`src/rtl/dec84n2n1_pack_if.sv`:
```
// rtl/dec84n2n1_pack_if.sv - codeword input and packed-BCD output handshake bundle
interface dec84n2n1_pack_if #(
  parameter int DIGITS = 4
);
  logic                  in_valid;
  logic                  in_ready;
  logic [3:0]            in_code;
  logic                  out_valid;
  logic                  out_ready;
  logic [4*DIGITS-1:0]   out_bcd;
  logic                  out_err;

  modport master (
    output in_valid, in_code, out_ready,
    input  in_ready, out_valid, out_bcd, out_err
  );

  modport slave (
    input  in_valid, in_code, out_ready,
    output in_ready, out_valid, out_bcd, out_err
  );
endinterface

```
`src/rtl/dec84n2n1_pack.sv`:
```
// rtl/dec84n2n1_pack.sv - 8,4,-2,-1 decoder packing DIGITS digits per word; DEC84_ERRCNT_EN adds err_count
module dec84n2n1_pack #(
  parameter int DIGITS = 4
) (
  input  logic             clk,
  input  logic             rst,
  dec84n2n1_pack_if.slave  bus
`ifdef DEC84_ERRCNT_EN
  ,
  output logic [7:0]       err_count
`endif
);
  localparam int CW = $clog2(DIGITS + 1);

  typedef enum logic {FILL = 1'b0, HOLD = 1'b1} state_t;

  state_t              state;
  state_t              state_nx;
  logic [CW-1:0]       cnt;
  logic                err_acc;
  logic [4*DIGITS-1:0] shreg;
  logic [4*DIGITS-1:0] shifted;
  logic [3:0]          digit;
  logic                bad;
  logic                rdy;
  logic                vld;
  logic                in_xfer;
  logic                out_xfer;
  logic                last;

  always_comb begin
    digit = 4'd0;
    bad   = 1'b0;
    case (bus.in_code)
      4'b0000: digit = 4'd0;
      4'b0111: digit = 4'd1;
      4'b0110: digit = 4'd2;
      4'b0101: digit = 4'd3;
      4'b0100: digit = 4'd4;
      4'b1011: digit = 4'd5;
      4'b1010: digit = 4'd6;
      4'b1001: digit = 4'd7;
      4'b1000: digit = 4'd8;
      4'b1111: digit = 4'd9;
      default: bad   = 1'b1;
    endcase
  end

  generate
    if (DIGITS == 1) begin : g_one
      assign shifted = digit;
    end else begin : g_many
      assign shifted = {shreg[4*DIGITS-5:0], digit};
    end
  endgenerate

  assign in_xfer  = bus.in_valid & rdy;
  assign out_xfer = vld & bus.out_ready;
  assign last     = (cnt == CW'(DIGITS - 1));

  always_ff @(posedge clk) begin
    if (rst) state <= FILL;
    else     state <= state_nx;
  end

  always_comb begin
    state_nx = state;
    case (state)
      FILL:    if (in_xfer && last) state_nx = HOLD;
      HOLD:    if (out_xfer)        state_nx = FILL;
      default:                      state_nx = FILL;
    endcase
  end

  always_comb begin
    rdy = (state == FILL);
    vld = (state == HOLD);
  end

  // The shift register doubles as the output word: it cannot move while in HOLD.
  always_ff @(posedge clk) begin
    if (rst || out_xfer) begin
      cnt     <= '0;
      err_acc <= 1'b0;
      shreg   <= '0;
    end else if (in_xfer) begin
      shreg   <= shifted;
      cnt     <= cnt + CW'(1);
      err_acc <= err_acc | bad;
    end
  end

  assign bus.in_ready  = rdy;
  assign bus.out_valid = vld;
  assign bus.out_bcd   = shreg;
  assign bus.out_err   = err_acc;

`ifdef DEC84_ERRCNT_EN
  always_ff @(posedge clk) begin
    if (rst)
      err_count <= 8'd0;
    else if (in_xfer && bad && err_count != 8'hFF)
      err_count <= err_count + 8'd1;
  end
`endif
endmodule

```
`src/flat_wrapper.sv`:
```
// flat-port wrapper written by rule: the top's interface ports become plain ports
module dec84n2n1_pack_flat 
#(
  parameter int DIGITS = 4
)
  (clk, rst, bus_in_valid, bus_in_code, bus_out_ready, bus_in_ready, bus_out_valid, bus_out_bcd, bus_out_err);
  dec84n2n1_pack_if #(.DIGITS(DIGITS)) bus_i ();
  input  logic clk;
  input  logic rst;
  input wire logic [$bits(bus_i.in_valid)-1:0] bus_in_valid;
  input wire logic [$bits(bus_i.in_code)-1:0] bus_in_code;
  input wire logic [$bits(bus_i.out_ready)-1:0] bus_out_ready;
  output wire logic [$bits(bus_i.in_ready)-1:0] bus_in_ready;
  output wire logic [$bits(bus_i.out_valid)-1:0] bus_out_valid;
  output wire logic [$bits(bus_i.out_bcd)-1:0] bus_out_bcd;
  output wire logic [$bits(bus_i.out_err)-1:0] bus_out_err;
  assign bus_i.in_valid = bus_in_valid;
  assign bus_i.in_code = bus_in_code;
  assign bus_i.out_ready = bus_out_ready;
  assign bus_in_ready = bus_i.in_ready;
  assign bus_out_valid = bus_i.out_valid;
  assign bus_out_bcd = bus_i.out_bcd;
  assign bus_out_err = bus_i.out_err;
  dec84n2n1_pack #(.DIGITS(DIGITS)) u_core (.clk(clk), .rst(rst), .bus(bus_i));
endmodule
```
`config.mk`:
```
export PLATFORM = asap7
export DESIGN_NAME = dec84n2n1_pack_flat
export DESIGN_NICKNAME = d
export VERILOG_FILES = /design/src/rtl/dec84n2n1_pack_if.sv /design/src/rtl/dec84n2n1_pack.sv /design/src/flat_wrapper.sv
export SDC_FILE = /design/constraint.sdc
export NUM_CORES = 1
export LEC_CHECK = 0
export BUFFER_PORTS_ARGS = -buffer_cell BUFx2_ASAP7_75t_R
export CAP_MARGIN = 30
export CORE_AREA = 1 1 6 7.4
export CORNER = TC
export CTS_CLUSTER_DIAMETER = 8
export DETAILED_ROUTE_END_ITERATION = 16
export DIE_AREA = 0 0 7 8.4
export GPL_TIMING_DRIVEN = 0
export PLACE_DENSITY = 0.85
export SYNTH_ARGS = -nofsm -noshare
export SYNTH_HDL_FRONTEND = slang
export SYNTH_SLANG_ARGS = --single-unit
```
`constraint.sdc`:
```
# times in ps, capacitances in fF
create_clock -name clk -period 195 [get_ports clk]
set_clock_uncertainty 10 [all_clocks]
set_input_delay 9.75 -clock clk [delete_from_list [all_inputs] [get_ports clk]]
set_output_delay 9.75 -clock clk [all_outputs]
set_load 5 [all_outputs]
```
==> reports/qor.txt <==
===========================================================================================
Layout net count .............................................................          174
HP Start ..................................................................... bus_in_code[0]
Area of the mapped netlist ...................................................     14.3 µm²
Critical Path Start Type .....................................................         flop
Slack of the worst reg-to-reg path ...........................................       -13 ps
Async set-or-reset flop fraction in the synthesized netlist ..................           0%
Amount of wire on M4 after detailed routing ..................................        22 µm
Standard-cell row count ......................................................           23
Max Buffers Root-to-Sink .....................................................            2
Fraction of post-synthesis cell area in the top cell type by area ............        42.9%
Final hold vios ..............................................................            0
Total iterations of the first detailed-routing run ...........................            2
Max-cap violation count ......................................................            0
Proportion of synthesized chip area in sequential cells ......................        42.9%
Violated checks .............................................................. setup timing
FILL cells ...................................................................          171
Clk pin slew, worst setup/hold paths .........................................        35 ps
Top-level port count .........................................................           27
Worst setup slack before clock tree synthesis ................................     -22.3 ps
Routed via count divided by cell count .......................................         5.31
R2r endpoint ................................................................. u_core.bus.out_bcd[9]
Outcome ...................................................................... finished with violations
Largest driver fanout on the critical path ...................................            5
Drc violations ...............................................................            0
Total Die Area ...............................................................     58.8 µm²
Critical path class .......................................................... flop to flop
Pin count of the biggest net entering global routing .........................           12
Level count of the clock H-tree ..............................................            1
Post-detailed-placement half-perimeter wirelength ............................       199 µm
Placed instance count ........................................................          181
Vias in the first global route ...............................................         1099
Post-Synthesis Cells .........................................................          109
Library cell with the largest summed area after synthesis ....................     DFFHQNx1
Final min period .............................................................       208 ps
Power density cells .......................................................... 13500 nW/µm²
TritonCTS clock tree .........................................................         done
First-pass GRT wire length ...................................................       486 µm
Post-detailed-routing wire length ............................................       295 µm
RSZ-0062 raised after global routing .........................................         true
Global-route congestion overflow total .......................................            0
Flops & latches, synth .......................................................           21
Fin cells ....................................................................          211
Number of pins with negative max-slew slack in the final report ..............            0
Per-cell routed wire length ..................................................      1.40 µm
Vias post-DR .................................................................         1121
Share of post-route cells with drive strength above 1 ........................        53.9%
Number of nets produced by synthesis .........................................          117
IO buf count .................................................................           26
Number of inserted diodes ....................................................            0
Required time of the critical path ...........................................       230 ps
Yosys synthesis warning count ................................................            1
Sink Count ...................................................................           21
Number of distinct library cells after synthesis .............................           25
Synth Area per Inst ..........................................................    0.131 µm²
Endpoint with the worst hold slack ........................................... u_core.bus.out_bcd[3]
Classification of the worst-slack hold path .................................. input pin to flop
Post-detailed-route count of antenna-violating nets ..........................            0
Leakage power ................................................................      18.3 nW
CTS root buffer ..............................................................        BUFx2
Final worst setup slack ......................................................     -12.7 ps
Worst Reg-to-Reg Cells .......................................................            5
Final worst hold slack .......................................................      1.92 ps
Portion of the clock cycle consumed by the worst path in the final layout ....         106%
Final total power ............................................................       278 µW
Actual slew at the worst max-slew pin ........................................      39.4 ps
Die span in y ................................................................      8.40 µm
Width of the die .............................................................         7 µm
M2 Routed Length .............................................................       109 µm
Number of design-rule violations left by the first detailed-router iteration .           33
FMAX .........................................................................     4.82 GHz
Primary flip-flop cell chosen by synthesis mapping ...........................     DFFHQNx1
Synth top area cells ......................................................... DFFHQNx1 43%, OA211x2 12%, NAND2x1 9.2%
Routed M3 length .............................................................       154 µm
Launch point of the worst reg-to-reg path .................................... u_core.bus.out_valid
Worst EP arrival .............................................................       243 ps
Number of cells on the worst hold path .......................................            4
TritonCTS Buffers ............................................................            3
Cell types with the highest counts after synthesis ........................... 23 x INVx1, 21 x DFFHQNx1, 15 x NAND2x1, 15 x OA211x2, 6 x AND3x1
Final number of setup-violating endpoints ....................................           23
Kind of capture point of the worst setup path ................................         flop
Floorplan Core Area ..........................................................     30.9 µm²
Maximum VDD drop .............................................................      8.29 mV
Global-route total usage across every layer ..................................        6.58%
Synthesis-to-layout area growth ..............................................        44.0%
Worst relative slew slack ....................................................        87.7%
Starting density of the core .................................................        46.3%
Skew-Pair Late Insertion Delay ...............................................        47 ps
Placer Congestion ............................................................        0.501
Top-count cell post-synth ....................................................        INVx1
===========================================================================================
## metrics by stage
step / setup TNS (ps) / util [%] / cell area (µm²)
after CTS: -137 / 66.0 / 20.4
after floorplan: -496 / - / 14.4
after detailed placement: -377 / 57.2 / 17.7
after global placement: -345 / 57.2 / 17.7
after global routing: -323 / 66.7 / 20.6
final: -189 / 66.7 / 20.6
## cells by family after synthesis
| family | Yosys count | share of synthesized area [%] |
|---|---|---|
| compound gates | 26 | 23.1 |
| xor+xnor | 2 | 2.24 |
| buf+inv | 28 | 11.7 |
| flops | 21 | 42.9 |
| simple gates | 32 | 20.1 |
## worst max-delay path by stage
stage,startpoint,depth (start not counted),end,slack [ps]
after global routing,u_core.bus.out_valid,5,u_core.bus.out_bcd[9],-18
after floorplan,u_core.bus.out_valid,4,u_core.bus.out_bcd[4],-25
after detailed placement,u_core.bus.out_valid,4,u_core.bus.out_bcd[1],-22
after CTS,u_core.bus.out_valid,5,u_core.bus.out_bcd[1],-9
after global placement,u_core.bus.out_valid,4,u_core.bus.out_bcd[1],-19
final,u_core.bus.out_valid,5,u_core.bus.out_bcd[9],-13
## area by class of cell
| class | instances | area (µm²) | share of cell area, % |
|---|---|---|---|
| multi-input cells | 61 | 6.75 | 32.8 |
| repair buffers | 51 | 4.20 | 20.4 |
| well taps | 46 | 1.34 | 6.52 |
| flip-flops and latches | 21 | 6.14 | 29.8 |
| plain buffers | 4 | 0.758 | 3.69 |
| clock buffers | 4 | 0.292 | 1.42 |
| inverters | 24 | 1.09 | 5.32 |
## power by group
part,leakage [nW],total (mW),internal (mW),switching [mW]
clock,0.273,0.0586,0.0210,0.0376
combinational,13.2,0.0765,0.0376,0.0389
sequential,4.77,0.143,0.137,0.00630
total,18.3,0.278,0.195,0.0827
## layout by cell type, fill, tap and decap left out, drive strengths merged
cell    count
AO21        1
AOI211      1
NAND2      17
INV        24
NOR2        2
AOI221      1
BUF        59
DFFHQN     21
OR2         3
AND3        6
AND4        1
AO22        2
OA31        1
AOI21       2
OR3         2
AO32        1
AND2        2
OA211      15
OAI21       2
XOR2        2
## metal layers
metal | part of all wire [%] | vias up | global-route usage [%]
M1 | - | 470 | -
M2 | 37 | 599 | 12.9
M3 | 52 | 45 | 13.9
M4 | 7.5 | 7 | 2.31
M5 | 3.1 | 0 | 2.85
M6 | 0 | 0 | 0
M7 | 0 | - | 0
## critical path: stages (launching register included)
cell and delay [ps]:
DFFHQNx2 79, BUFx6f 27, INVx4 8, AOI21x1 16, BUFx3 26, OA211x2 38
## repair_timing
| item | in CTS | in global routing |
|---|---|---|
| setup buffers | 12 | 1 |
| pin swaps | 16 | 4 |
| endpoints found under the setup margin | 22 | 23 |
| resized for setup | 7 | 2 |
| hold endpoints to repair | 4 | 0 |
| cloned | 4 | 1 |
| hold buffers | 9 | 0 |
## sequential cells by signal, summed over array words and instances, names as in the netlist
| register | count |
|---|---|
| u_core.bus.out_err | 1 |
| u_core.bus.out_valid | 1 |
| u_core.bus.out_bcd | 16 |
| u_core.cnt | 3 |
Power figures use the tool's default switching activity.
